--- src/rtl/pipe_ctrl_pkg.sv ---
// Shared pipeline-control definitions used by the hazard controller and the forwarding unit.
package pipe_ctrl_pkg;

  typedef enum logic [1:0] {
    FETCH = 2'd0,
    DATA  = 2'd1,
    HALT  = 2'd2
  } ctrl_state_t;

  localparam int MEM_LAT_DEF = 2;

  localparam logic [4:0] REG_ZERO = 5'd0;

endpackage

--- src/rtl/load_use_detect.sv ---
// Combinational load-use hazard check: the load in EX writes a register the instruction in ID reads.
module load_use_detect
  import pipe_ctrl_pkg::*;
(
  input  logic [4:0] rs1,
  input  logic [4:0] rs2,
  input  logic [4:0] rd,
  input  logic       memRead,
  output logic       hazard
);

  // x0 is hard-wired, so a load targeting it never creates a dependency.
  assign hazard = memRead && (rd != REG_ZERO) && ((rd == rs1) || (rd == rs2));

endmodule

--- src/rtl/hazard_controller.sv ---
// Steps the 5-stage pipeline around a shared single-ported memory and resolves
// load-use stalls, taken-branch flushes and ECALL/EBREAK halts at each advance.
module hazard_controller
  import pipe_ctrl_pkg::*;
#(
  parameter int MEM_LAT = MEM_LAT_DEF,
  parameter int CNT_W   = 3,
  parameter int PERF_W  = 16
) (
  input  logic              clk,
  input  logic              rst,
  input  logic [4:0]        IF_ID_RegisterRs1,
  input  logic [4:0]        IF_ID_RegisterRs2,
  input  logic [4:0]        ID_EX_RegisterRd,
  input  logic              ID_EX_MemRead,
  input  logic              EX_MEM_MemRead,
  input  logic              EX_MEM_MemWrite,
  input  logic              branch_taken,
  input  logic              halt_req,
  output logic              mem_sel,
  output logic              inst_latch,
  output logic              data_latch,
  output logic              advance,
  output logic              pc_write,
  output logic              IF_ID_write,
  output logic              IF_ID_flush,
  output logic              ID_EX_bubble,
  output logic              halted,
  output logic [PERF_W-1:0] stall_cnt
);

  localparam logic [CNT_W-1:0] CNT_LAST = CNT_W'(MEM_LAT - 1);

  ctrl_state_t      state, nextState;
  logic [CNT_W-1:0] cnt, cntNext;
  logic             loadUse;
  logic             lastCycle;
  logic             memOp;
  logic             stallInc;

  load_use_detect u_loadUse (
    .rs1     (IF_ID_RegisterRs1),
    .rs2     (IF_ID_RegisterRs2),
    .rd      (ID_EX_RegisterRd),
    .memRead (ID_EX_MemRead),
    .hazard  (loadUse)
  );

  assign lastCycle = (cnt == CNT_LAST);
  assign memOp     = EX_MEM_MemRead | EX_MEM_MemWrite;

  // NOTE: sequential state uses non-blocking assignments so every register
  // samples the pre-edge values, independent of process ordering.
  always_ff @(posedge clk or posedge rst) begin
    if (rst) begin
      state <= FETCH;
      cnt   <= '0;
    end else begin
      state <= nextState;
      cnt   <= cntNext;
    end
  end

  always_ff @(posedge clk or posedge rst) begin
    if (rst) begin
      stall_cnt <= '0;
    end else if (stallInc && (stall_cnt != '1)) begin
      stall_cnt <= stall_cnt + PERF_W'(1);
    end
  end

  // NOTE: every combinational output gets a default first, so no path
  // through the case statement can leave a value held (latch inference).
  always_comb begin
    nextState = state;
    cntNext   = cnt;
    case (state)
      FETCH: begin
        if (lastCycle) begin
          cntNext = '0;
          if (memOp)         nextState = DATA;
          else if (halt_req) nextState = HALT;
        end else begin
          cntNext = cnt + CNT_W'(1);
        end
      end
      DATA: begin
        if (lastCycle) begin
          cntNext   = '0;
          nextState = halt_req ? HALT : FETCH;
        end else begin
          cntNext = cnt + CNT_W'(1);
        end
      end
      HALT:    cntNext = '0;
      default: begin
        nextState = FETCH;
        cntNext   = '0;
      end
    endcase
  end

  always_comb begin
    mem_sel      = 1'b0;
    inst_latch   = 1'b0;
    data_latch   = 1'b0;
    advance      = 1'b0;
    pc_write     = 1'b0;
    IF_ID_write  = 1'b0;
    IF_ID_flush  = 1'b0;
    ID_EX_bubble = 1'b0;
    halted       = 1'b0;
    stallInc     = 1'b0;
    // Gated by rst so an aborted access cannot emit a latch or advance pulse.
    if (!rst) begin
      case (state)
        FETCH: begin
          inst_latch = lastCycle;
          advance    = lastCycle && !memOp;
        end
        DATA: begin
          mem_sel    = 1'b1;
          data_latch = lastCycle;
          advance    = lastCycle;
        end
        HALT:    halted = 1'b1;
        default: ;
      endcase

      if (advance) begin
        if (halt_req) begin
          ID_EX_bubble = 1'b1;
        end else if (branch_taken) begin
          pc_write     = 1'b1;
          IF_ID_write  = 1'b1;
          IF_ID_flush  = 1'b1;
          ID_EX_bubble = 1'b1;
        end else if (loadUse) begin
          // Holding PC and IF/ID discards this fetch; the same PC is refetched next step.
          ID_EX_bubble = 1'b1;
          stallInc     = 1'b1;
        end else begin
          pc_write    = 1'b1;
          IF_ID_write = 1'b1;
        end
      end
    end
  end

endmodule

--- config.mk ---
export PLATFORM = asap7
export DESIGN_NAME = hazard_controller
export DESIGN_NICKNAME = d
export VERILOG_FILES = /design/src/rtl/pipe_ctrl_pkg.sv /design/src/rtl/load_use_detect.sv /design/src/rtl/hazard_controller.sv
export SDC_FILE = /design/constraint.sdc
export NUM_CORES = 1
export LEC_CHECK = 0
export BUFFER_PORTS_ARGS = -buffer_cell BUFx4_ASAP7_75t_R
export CORE_ASPECT_RATIO = 0.6
export CORE_MARGIN = 1
export CORE_UTILIZATION = 58
export CORNER = BC
export CTS_BUF_LIST = BUFx4_ASAP7_75t_R BUFx8_ASAP7_75t_R
export DETAILED_ROUTE_END_ITERATION = 8
export PLACE_DENSITY = 0.89
export SLEW_MARGIN = 0
export SYNTH_ARGS = -nofsm -noshare
export SYNTH_HDL_FRONTEND = slang
export SYNTH_SLANG_ARGS = --single-unit
export TNS_END_PERCENT = 100
--- constraint.sdc ---
# times in ps, capacitances in fF
create_clock -name clk -period 480 [get_ports clk]
set_input_delay 48 -clock clk [delete_from_list [all_inputs] [get_ports clk]]
set_output_delay 48 -clock clk [all_outputs]
set_load 3 [all_outputs]
==> impl_metrics.prom, run 1 <==
# TYPE chip_impl_metric gauge
chip_impl_info{name="outcome",value="completed"} 1
chip_impl_metric{name="power_density_cells",unit="nW/um2"} 7058
chip_impl_metric{name="antenna_violating_nets_post_route",unit=""} 0
chip_impl_metric{name="postCtsSetupRepairBufs",unit=""} 0
chip_impl_metric{name="cts_hold_repair.buffers",unit=""} 0
chip_impl_metric{name="core_footprint",unit="um2"} 31.96
chip_impl_metric{name="post_drt_via_cell_ratio",unit=""} 6.175
chip_impl_metric{name="area_growth",unit="%"} 33.66
chip_impl_metric{name="n_antenna_cell",unit=""} 0
chip_impl_info{name="worst_setup_path_start_kind",value="register"} 1
chip_impl_metric{name="total_number_of_h_tree_levels",unit=""} 1
chip_impl_metric{name="die-height",unit="um"} 6.455
chip_impl_info{name="r2r-start",value="stall_cnt[3]"} 1
chip_impl_metric{name="num_vias",unit=""} 1414
chip_impl_metric{name="place.port_buffers",unit=""} 46
chip_impl_metric{name="num_rows",unit=""} 16
chip_impl_metric{name="wire_per_inst",unit="um"} 1.590
chip_impl_metric{name="worst_ir_drop_vdd",unit="V"} 0.001756
chip_impl_metric{name="total_non_filler_cell_area_in_the_finished_layout",unit="um2"} 25.65
chip_impl_info{name="critical_path.reg2reg.endpoint",value="stall_cnt[6]"} 1
chip_impl_metric{name="grt_util_all_layers",unit="%"} 7.955
chip_impl_info{name="unrepaired_setup_endpoints_after_global_routing",value="no"} 1
chip_impl_info{name="root_buffer_master",value="BUFx4_ASAP7_75t_R"} 1
chip_impl_metric{name="gp_routability_congestion",unit=""} 0.5411
chip_impl_metric{name="max-cap-violations",unit=""} 0
chip_impl_metric{name="tightestPinTransition",unit="ps"} 139.8
chip_impl_metric{name="ys_ff_latch",unit=""} 21
chip_impl_metric{name="numCtsBuffers",unit=""} 3
chip_impl_metric{name="skew",unit="ps"} 2.629
chip_impl_metric{name="place_hpwl",unit="um"} 310.8
chip_impl_metric{name="hold_ws",unit="ps"} 29.31
chip_impl_info{name="capturing_element_of_the_worst_setup_path",value="IF_ID_flush"} 1
chip_impl_metric{name="timing.final.hold_violations",unit=""} 0
chip_impl_metric{name="synthesis.instances",unit=""} 130
chip_impl_metric{name="report.power.total",unit="uW"} 181.0
chip_impl_metric{name="final_layout_size_suffix_gt1_share",unit="%"} 44.16
chip_impl_metric{name="detail_route.drc_violations",unit=""} 0
chip_impl_info{name="synth_top_flop_cell",value="DFFASRHQNx1_ASAP7_75t_R"} 1
chip_impl_metric{name="reg2regPathDepth",unit=""} 6
chip_impl_metric{name="top_level_ports",unit=""} 47
chip_impl_info{name="layout.cells.most_common_list",value="BUFx4_ASAP7_75t_R (49), INVx1_ASAP7_75t_R (24), DFFASRHQNx1_ASAP7_75t_R (21), TIEHIx1_ASAP7_75t_R (21), XNOR2x2_ASAP7_75t_R (17)"} 1
chip_impl_metric{name="via_count_of_the_first_global_routing_pass",unit=""} 1380
chip_impl_metric{name="maxSlewViolCount",unit=""} 0
chip_impl_metric{name="async_reset_ff_share",unit="%"} 100.0
chip_impl_metric{name="worst-r2r-setup-slack",unit="ps"} 242
chip_impl_metric{name="maxSlewHeadroom",unit="%"} 56.30
chip_impl_info{name="hold_path_origin",value="halt_req"} 1
chip_impl_info{name="cp-end-kind",value="output port"} 1
chip_impl_metric{name="place.detailed.instances",unit=""} 225
chip_impl_metric{name="final.min_clock_period",unit="ps"} 262.0
chip_impl_info{name="crit_start",value="state[0]"} 1
chip_impl_metric{name="dpl-instance-area",unit="um2"} 25.28
chip_impl_metric{name="post_cts_resize_count",unit=""} 0
chip_impl_metric{name="die-area",unit="um2"} 60.84
chip_impl_metric{name="final_cells",unit=""} 229
chip_impl_info{name="timing_worst_setup_path_type",value="register to output port"} 1
chip_impl_metric{name="number_of_nets_in_the_layout",unit=""} 220
chip_impl_metric{name="insertion_delay",unit="ps"} 39
chip_impl_metric{name="globalRoute.totalOverflow",unit=""} 0
chip_impl_metric{name="period_share",unit="%"} 54.59
chip_impl_metric{name="yosys_warnings",unit=""} 1
chip_impl_metric{name="numClockSinks",unit=""} 21
chip_impl_metric{name="firstDrtPassIters",unit=""} 3
chip_impl_metric{name="maximum_clock_rate",unit="MHz"} 3816
chip_impl_info{name="hold_path.class",value="primary input to register"} 1
chip_impl_metric{name="initialDrtViolationCount",unit=""} 22
chip_impl_metric{name="die_width",unit="um"} 9.425
chip_impl_metric{name="setup_violations",unit=""} 0
chip_impl_metric{name="total_leakage_power",unit="uW"} 0.01653
chip_impl_metric{name="timing.critical_path.required",unit="ps"} 432
chip_impl_metric{name="timing.critical_path.fanout_max",unit=""} 6
chip_impl_metric{name="worst-endpoint-arrival",unit="ps"} 214
chip_impl_metric{name="worst_setup_hold_path_clk_slew",unit="ps"} 17
chip_impl_metric{name="cts-root-to-sink-buffers",unit=""} 2
chip_impl_metric{name="syn-mean-instance-area",unit="um2"} 0.1476
chip_impl_metric{name="synth_cell_types",unit=""} 31
chip_impl_metric{name="final.setup.tns",unit="ps"} 0
chip_impl_metric{name="initial_core_utilization",unit="%"} 60.04
chip_impl_info{name="most_common_cell_after_layout_fill_and_taps_aside",value="BUFx4_ASAP7_75t_R"} 1
chip_impl_metric{name="finalWirelength",unit="um"} 364
chip_impl_metric{name="synth.yosys.seq_area_share",unit="%"} 41.49
chip_impl_metric{name="grt_first_pass_wirelength",unit="um"} 616
chip_impl_metric{name="grt_max_degree",unit=""} 25
chip_impl_info{name="tritoncts_clock_tree",value="done"} 1
chip_impl_metric{name="synth.cell_area",unit="um2"} 19.19
-- how the worst min path moves through the flow --
stage                                to  slack, ps  cells past startpoint
final                          state[1]         29                      2
after detailed placement  stall_cnt[13]         42                      1
after global routing           state[1]         28                      2
after CTS                      state[1]         29                      2
after floorplan            stall_cnt[7]         40                      1
after global placement     stall_cnt[7]         41                      1
-- state kept, by name, summed over array words and instances (netlist names) --
name,cells
cnt,3
stall_cnt,16
state,2
-- routing by layer --
| layer | global-route usage (%) | vias to the layer above | wire (um) |
|---|---|---|---|
| M1 | - | 536 | - |
| M2 | 15.98 | 729 | 116 |
| M3 | 15.76 | 106 | 177 |
| M4 | 3.327 | 43 | 38 |
| M5 | 4.136 | 0 | 32 |
| M6 | 0 | 0 | 0 |
| M7 | 0 | - | 0 |
-- Yosys cell counts (3+ instances only) --
master	count	area, um2
OR5x1_ASAP7_75t_R	4	0.4666
XNOR2x2_ASAP7_75t_R	17	2.726
AND3x1_ASAP7_75t_R	10	0.8748
XNOR2x1_ASAP7_75t_R	4	0.6998
DFFASRHQNx1_ASAP7_75t_R	21	7.961
AND2x2_ASAP7_75t_R	4	0.3499
NOR2x1_ASAP7_75t_R	9	0.7873
AND5x1_ASAP7_75t_R	3	0.3499
OA21x2_ASAP7_75t_R	3	0.3062
AND4x2_ASAP7_75t_R	4	0.4666
AOI21x1_ASAP7_75t_R	5	0.5832
INVx1_ASAP7_75t_R	24	1.050
-- power by group --
group	switching [uW]	internal, uW	total, uW
clock	19.9	15.7	35.6
combinational	27.8	39.6	67.4
sequential	13.8	64.2	78.0
total	61.5	120	181
-- worst max-delay path, stage by stage (launching register included) --
cell	delay [ps]
DFFASRHQNx1_ASAP7_75t_R	57
OA21x2_ASAP7_75t_R	22
OR5x1_ASAP7_75t_R	41
INVx1_ASAP7_75t_R	15
AND3x1_ASAP7_75t_R	19
BUFx4_ASAP7_75t_R	19
-- cells by family after synthesis --
| logic type | after synthesis | synth area share [%] |
|---|---|---|
| buffers and inverters | 28 | 7.903 |
| XOR/XNOR | 22 | 18.69 |
| AO/OA/AOI/OAI | 14 | 8.663 |
| flip-flops | 21 | 41.49 |
| AND/OR/NAND/NOR | 44 | 23.02 |
| other | 1 | 0.2280 |
-- metrics by stage --
| stage | utilization [%] | setup slack, ps |
|---|---|---|
| 2_1_floorplan | - | 259.8 |
| 3_5_place_dp | 79.11 | 232.1 |
| 5_1_grt | 80.25 | 211.5 |
| 3_3_place_gp | 79.11 | 235.1 |
| 6_report | 80.25 | 218.0 |
| 4_1_cts | 80.25 | 219.8 |
-- area by class of cell --
cell class | instances | area (um2)
clock inverter | 1 | 0.05832
tie | 21 | 0.9185
sequential | 21 | 7.961
multi-input combinational | 80 | 9.667
timing repair buffer | 46 | 4.695
fill | 140 | 6.313
tap | 32 | 0.9331
inverter | 25 | 1.108
clock buffer | 3 | 0.3062
Note: power is estimated with default switching activity, not from simulation.
==> run 2: changes to the inputs <==
CORE_UTILIZATION = 48   (was 58)
PLACE_DENSITY = 0.79   (was 0.89)
clock period = 225 ps   (was 480 ps; I/O delays follow)
==> impl_metrics.prom, run 2 (synthesis results as in run 1) <==
# TYPE chip_impl_metric gauge
chip_impl_info{name="outcome",value="completed"} 1
chip_impl_metric{name="grt_max_degree",unit=""} 24
chip_impl_metric{name="via_count_of_the_first_global_routing_pass",unit=""} 1525
chip_impl_metric{name="nFillCells",unit=""} 194
chip_impl_info{name="crit_slowest_cell",value="DFFASRHQNx1_ASAP7_75t_R"} 1
chip_impl_metric{name="power_density_cells",unit="nW/um2"} 15210
chip_impl_info{name="unrepaired_setup_endpoints_after_global_routing",value="no"} 1
chip_impl_metric{name="grt_first_pass_wirelength",unit="um"} 700
chip_impl_metric{name="numClockSinks",unit=""} 21
chip_impl_metric{name="timing.final.hold_violations",unit=""} 0
chip_impl_metric{name="firstDrtPassIters",unit=""} 3
chip_impl_metric{name="die_width",unit="um"} 10.16
chip_impl_info{name="layout.cells.most_common_list",value="BUFx4_ASAP7_75t_R (50), INVx1_ASAP7_75t_R (24), DFFASRHQNx1_ASAP7_75t_R (21), TIEHIx1_ASAP7_75t_R (21), BUFx3_ASAP7_75t_R (20)"} 1
chip_impl_info{name="tritoncts_clock_tree",value="done"} 1
chip_impl_metric{name="wire_per_inst",unit="um"} 1.710
chip_impl_info{name="worst_setup_path_start_kind",value="register"} 1
chip_impl_metric{name="initial_core_utilization",unit="%"} 51.61
chip_impl_info{name="timing_worst_setup_path_type",value="register to output port"} 1
chip_impl_metric{name="max-cap-violations",unit=""} 0
chip_impl_metric{name="globalRoute.totalOverflow",unit=""} 0
chip_impl_info{name="critPathTopFamily",value="simple AND/OR/NAND/NOR gates"} 1
chip_impl_metric{name="worst-endpoint-arrival",unit="ps"} 196
chip_impl_metric{name="initialDrtViolationCount",unit=""} 36
chip_impl_info{name="cp-end-kind",value="output port"} 1
chip_impl_metric{name="core_footprint",unit="um2"} 37.18
chip_impl_metric{name="gp_routability_congestion",unit=""} 0.5650
chip_impl_metric{name="top_level_ports",unit=""} 47
chip_impl_info{name="most_common_cell_after_layout_fill_and_taps_aside",value="BUFx4_ASAP7_75t_R"} 1
chip_impl_metric{name="n_antenna_cell",unit=""} 0
chip_impl_metric{name="place_hpwl",unit="um"} 348.4
chip_impl_metric{name="detail_route.drc_violations",unit=""} 0
chip_impl_metric{name="cts_hold_repair.buffers",unit=""} 0
chip_impl_metric{name="final.min_clock_period",unit="ps"} 218.8
chip_impl_metric{name="numCtsBuffers",unit=""} 3
chip_impl_info{name="regMostFlops",value="stall_cnt"} 1
chip_impl_metric{name="insertion_delay",unit="ps"} 39
chip_impl_metric{name="worst_ir_drop_vdd",unit="V"} 0.004333
chip_impl_metric{name="maxSlewHeadroom",unit="%"} 83.06
chip_impl_metric{name="grt_util_all_layers",unit="%"} 7.760
chip_impl_metric{name="tightestPinTransition",unit="ps"} 54.20
chip_impl_metric{name="worst_stage_delay_on_the_critical_path",unit="ps"} 44
chip_impl_metric{name="final_layout_size_suffix_gt1_share",unit="%"} 50.00
chip_impl_metric{name="total_leakage_power",unit="uW"} 0.01877
chip_impl_metric{name="area_growth",unit="%"} 43.92
chip_impl_metric{name="largest_register_ff_count",unit=""} 16
chip_impl_metric{name="maximum_clock_rate",unit="MHz"} 4569
chip_impl_metric{name="period_share",unit="%"} 97.26
chip_impl_metric{name="timing.critical_path.required",unit="ps"} 203
chip_impl_info{name="reg_top3",value="stall_cnt (16), cnt (3), state (2)"} 1
chip_impl_metric{name="antenna_violating_nets_post_route",unit=""} 0
chip_impl_info{name="critical_path_cell_by_cell",value="OA21x2, OR5x1, INVx1, AND3x1, BUFx4"} 1
chip_impl_metric{name="post_drt_via_cell_ratio",unit=""} 6.052
chip_impl_info{name="hold_path.class",value="primary input to register"} 1
chip_impl_metric{name="maxSlewViolCount",unit=""} 0
chip_impl_metric{name="num_vias",unit=""} 1525
chip_impl_metric{name="worstPathBufferInverterCount",unit=""} 2
chip_impl_metric{name="num_rows",unit=""} 17
chip_impl_metric{name="die-area",unit="um2"} 70.09
chip_impl_info{name="root_buffer_master",value="BUFx4_ASAP7_75t_R"} 1
chip_impl_metric{name="dpl-instance-area",unit="um2"} 26.65
chip_impl_metric{name="finalWirelength",unit="um"} 431
chip_impl_metric{name="cts-root-to-sink-buffers",unit=""} 2
chip_impl_metric{name="worst_setup_hold_path_clk_slew",unit="ps"} 17
chip_impl_metric{name="total_number_of_h_tree_levels",unit=""} 1
chip_impl_metric{name="setup_violations",unit=""} 0
chip_impl_metric{name="total_non_filler_cell_area_in_the_finished_layout",unit="um2"} 27.61
chip_impl_metric{name="place.port_buffers",unit=""} 46
chip_impl_metric{name="die-height",unit="um"} 6.897
chip_impl_metric{name="skew",unit="ps"} 2.213
chip_impl_metric{name="timing.critical_path.fanout_max",unit=""} 3
chip_impl_metric{name="final.setup.tns",unit="ps"} 0
chip_impl_metric{name="number_of_nets_in_the_layout",unit=""} 241
run 2: final cells by class:
cell class | count | area, um2 | share of cell area, %
Multi-Input combinational cell | 81 | 9.783 | 35.43
Sequential cell | 21 | 7.961 | 28.83
Timing Repair Buffer | 66 | 6.444 | 23.34
Inverter | 25 | 1.108 | 4.013
Tap cell | 34 | 0.9914 | 3.590
Tie cell | 21 | 0.9185 | 3.326
Clock buffer | 4 | 0.4082 | 1.478
run 2: routing by layer:
| layer | vias to the layer above | routed length, um | global-route usage, % |
|---|---|---|---|
| M7 | - | 0 | 0 |
| M6 | 0 | 0 | 0 |
| M5 | 0 | 23 | 2.421 |
| M4 | 36 | 47 | 3.800 |
| M3 | 106 | 214 | 15.57 |
| M2 | 804 | 147 | 16.24 |
| M1 | 579 | - | - |
run 2: through the flow:
| step | setup WS (ps) | instances | power, uW | hold slack (ps) | utilization, % |
|---|---|---|---|---|---|
| 4_1_cts | 0.07511 | 246 | 421.1 | 4.160 | 72.78 |
| 2_1_floorplan | 5.237 | 150 | 272.7 | 27.07 | - |
| 3_3_place_gp | 4.846 | 242 | 333.4 | 41.30 | 71.69 |
| 3_5_place_dp | 1.568 | 242 | 336.4 | 41.74 | 71.69 |
| 5_1_grt | 0.3653 | 252 | 433.1 | 3.924 | 74.27 |
| 6_report | 6.154 | 252 | 420.1 | 3.991 | 74.27 |
run 2: path summary, 6_finish.rpt:
path,startpoint,to,slack [ps],cells past startpoint
min in group asynchronous,rst,state[1],10,3
setup reg to reg,stall_cnt[4],stall_cnt[10],10,6
max in group asynchronous,rst,stall_cnt[5],199,3
setup / recovery,state[0],IF_ID_flush,6,5
hold reg to reg,stall_cnt[13],stall_cnt[13],42,1
hold / removal,halt_req,state[1],4,2
run 2: power by group:
| group | switching (uW) | leakage [uW] | total [uW] | internal, uW |
|---|---|---|---|---|
| registers | 10.1 | 0.00249 | 147 | 137 |
| logic | 83.2 | 0.0160 | 187 | 104 |
| clock network | 44.0 | 0.000304 | 86.6 | 42.6 |
run 2: repair_timing:
item / in CTS / in global routing
setup buffers: 0 / 5
setup endpoints to repair: 0 / 6
gates resized for setup: 0 / 1
==> run 3: changes to the inputs <==
CORE_MARGIN = 2.5   (was 1)
RECOVER_POWER = 25   (was not set)
==> impl_metrics.prom, run 3 (synthesis results as in run 1) <==
# TYPE chip_impl_metric gauge
chip_impl_info{name="outcome",value="completed"} 1
chip_impl_metric{name="setup_ws",unit="ps"} 3.696
chip_impl_metric{name="worstHoldPathCells",unit=""} 2
chip_impl_metric{name="die_width",unit="um"} 13.16
chip_impl_info{name="cp-end-kind",value="register"} 1
chip_impl_metric{name="worst-endpoint-arrival",unit="ps"} 248
chip_impl_metric{name="die-height",unit="um"} 9.897
chip_impl_metric{name="num_rows",unit=""} 17
chip_impl_metric{name="die-area",unit="um2"} 130.3
chip_impl_metric{name="largest_register_ff_count",unit=""} 16
chip_impl_metric{name="setup_violations",unit=""} 0
chip_impl_info{name="critical_path.reg2reg.endpoint",value="stall_cnt[2]"} 1
chip_impl_metric{name="grt_util_all_layers",unit="%"} 4.548
chip_impl_metric{name="m3_length",unit="um"} 238
chip_impl_metric{name="timing.critical_path.required",unit="ps"} 252
chip_impl_info{name="whs_endpoint",value="state[1]"} 1
chip_impl_metric{name="insertion_delay",unit="ps"} 40
chip_impl_metric{name="globalRoute.totalOverflow",unit=""} 0
chip_impl_metric{name="wire_per_inst",unit="um"} 1.988
chip_impl_metric{name="nFillCells",unit=""} 183
chip_impl_metric{name="grt_first_pass_wirelength",unit="um"} 762
chip_impl_metric{name="worst_setup_hold_path_clk_slew",unit="ps"} 18
chip_impl_metric{name="maxSlewViolCount",unit=""} 0
chip_impl_metric{name="place_ws",unit="ps"} 3.806
chip_impl_info{name="regMostFlops",value="stall_cnt"} 1
chip_impl_metric{name="timing.critical_path.fanout_max",unit=""} 8
chip_impl_metric{name="number_of_nets_in_the_layout",unit=""} 238
chip_impl_metric{name="ff_latch_area",unit="um2"} 7.961
chip_impl_metric{name="period_share",unit="%"} 98.36
chip_impl_metric{name="place_hpwl",unit="um"} 419.2
chip_impl_metric{name="antenna_violating_nets_post_route",unit=""} 0
chip_impl_metric{name="reg2regPathDepth",unit=""} 7
chip_impl_metric{name="max-cap-violations",unit=""} 0
chip_impl_info{name="worst_setup_path_start_kind",value="register"} 1
chip_impl_metric{name="numCtsBuffers",unit=""} 3
chip_impl_metric{name="timing.final.hold_violations",unit=""} 0
chip_impl_metric{name="final_layout_size_suffix_gt1_share",unit="%"} 49.30
chip_impl_metric{name="grt_max_degree",unit=""} 24
chip_impl_metric{name="firstDrtPassIters",unit=""} 2
chip_impl_metric{name="initialDrtViolationCount",unit=""} 11
chip_impl_metric{name="area_growth",unit="%"} 42.71
chip_impl_info{name="root_buffer_master",value="BUFx4_ASAP7_75t_R"} 1
chip_impl_metric{name="maxSlewHeadroom",unit="%"} 75.97
chip_impl_metric{name="detail_route.drc_violations",unit=""} 0
chip_impl_metric{name="m4RoutedLength",unit="um"} 62
chip_impl_metric{name="power_density_cells",unit="nW/um2"} 15170
chip_impl_metric{name="post_drt_via_cell_ratio",unit=""} 6.201
chip_impl_metric{name="tightestPinTransition",unit="ps"} 76.89
chip_impl_metric{name="core_footprint",unit="um2"} 37.18
chip_impl_info{name="layout.cells.most_common_list",value="BUFx4_ASAP7_75t_R (49), INVx1_ASAP7_75t_R (24), DFFASRHQNx1_ASAP7_75t_R (21), TIEHIx1_ASAP7_75t_R (21)"} 1
chip_impl_metric{name="multi_input_comb_area",unit="um2"} 9.783
chip_impl_metric{name="top_level_ports",unit=""} 47
chip_impl_metric{name="initial_core_utilization",unit="%"} 51.61
chip_impl_metric{name="via_count_of_the_first_global_routing_pass",unit=""} 1464
chip_impl_metric{name="cts_hold_repair.buffers",unit=""} 0
chip_impl_info{name="r2r-start",value="stall_cnt[4]"} 1
chip_impl_metric{name="gp_routability_congestion",unit=""} 0.5358
chip_impl_metric{name="worst_ir_drop_vdd",unit="V"} 0.004444
chip_impl_info{name="hold_path.class",value="primary input to register"} 1
chip_impl_metric{name="final.min_clock_period",unit="ps"} 221.3
chip_impl_metric{name="numClockSinks",unit=""} 21
chip_impl_info{name="most_common_cell_after_layout_fill_and_taps_aside",value="BUFx4_ASAP7_75t_R"} 1
chip_impl_metric{name="final.setup.tns",unit="ps"} 0
chip_impl_metric{name="num_vias",unit=""} 1544
chip_impl_metric{name="place.port_buffers",unit=""} 46
chip_impl_metric{name="maximum_clock_rate",unit="MHz"} 4519
chip_impl_metric{name="total_number_of_h_tree_levels",unit=""} 1
chip_impl_metric{name="cts-root-to-sink-buffers",unit=""} 2
chip_impl_info{name="tritoncts_clock_tree",value="done"} 1
chip_impl_info{name="reg_top3",value="stall_cnt (16), cnt (3), state (2)"} 1
chip_impl_metric{name="skew",unit="ps"} 2.243
chip_impl_metric{name="finalWirelength",unit="um"} 495
chip_impl_info{name="hold_path_origin",value="halt_req"} 1
chip_impl_metric{name="n_antenna_cell",unit=""} 0
chip_impl_metric{name="route.layer.m2.wl",unit="um"} 148
chip_impl_metric{name="total_leakage_power",unit="uW"} 0.01844
chip_impl_metric{name="worst-r2r-setup-slack",unit="ps"} 4
chip_impl_info{name="timing_worst_setup_path_type",value="register to register"} 1
-- run 3: cell types whose count changed in the layout (fill, tap and decap cells not counted), sizes merged --
cell / change
AND3: -1
BUF: -3
INV: +1
-- run 3: worst max path at each step --
stage | start | endpoint | slack (ps) | depth (start not counted)
2_1_floorplan | stall_cnt[3] | stall_cnt[3] | 5 | 7
5_1_grt | stall_cnt[4] | stall_cnt[2] | -1 | 7
4_1_cts | stall_cnt[4] | stall_cnt[6] | 0.6 | 6
3_5_place_dp | stall_cnt[2] | stall_cnt[6] | 4 | 6
3_3_place_gp | stall_cnt[2] | stall_cnt[10] | 7 | 6
6_report | stall_cnt[4] | stall_cnt[2] | 4 | 7
-- run 3: stage by stage --
step	utilization [%]	cell area [um2]	total power, uW	hold WS, ps	instances
finish	73.65	27.38	415.3	3.724	249
global route	73.65	27.38	426.7	3.861	249
CTS	72.67	27.02	416.0	3.359	246
detailed placement	71.69	26.65	337.8	42.04	242
global placement	71.69	26.65	334.7	41.53	242
floorplan	-	20.06	272.7	27.07	150
-- run 3: layer usage --
| metal | vias up | track usage (%) | part of all wire [%] |
|---|---|---|---|
| M1 | 570 | - | - |
| M2 | 833 | 8.039 | 30 |
| M3 | 104 | 8.648 | 48 |
| M4 | 37 | 3.333 | 13 |
| M5 | 0 | 2.448 | 9.1 |
| M6 | 0 | 0 | 0 |
| M7 | - | 0 | 0 |
-- run 3: timing repair --
| item | in CTS | in global routing |
|---|---|---|
| hold endpoints to repair | 0 | 0 |
| endpoints found under the setup margin | 0 | 3 |
| setup buffers | 0 | 3 |
| resized for setup | 0 | 1 |
-- run 3: final cells by class --
type / count / share of cell area (%)
Multi-Input combinational cell: 80 / 35.73
Sequential cell: 21 / 29.07
Timing Repair Buffer: 64 / 22.84
Inverter: 25 / 4.047
Tap cell: 34 / 3.621
Tie cell: 21 / 3.355
Clock buffer: 3 / 1.118
Clock inverter: 1 / 0.2130
-- run 3: report_power, final --
group / internal, uW / switching [uW]
Clock: 33.7 / 46.9
Combinational: 104 / 84.4
Sequential: 136 / 10.3
Total: 274 / 142
-- run 3: critical path: stages (launching register included) --
cell and delay, ps:
DFFASRHQNx1_ASAP7_75t_R 46, OR5x1_ASAP7_75t_R 37, OR5x1_ASAP7_75t_R 32, OR3x1_ASAP7_75t_R 24, AND3x4_ASAP7_75t_R 22, BUFx3_ASAP7_75t_R 19, AND3x2_ASAP7_75t_R 18, NOR2x1_ASAP7_75t_R 8
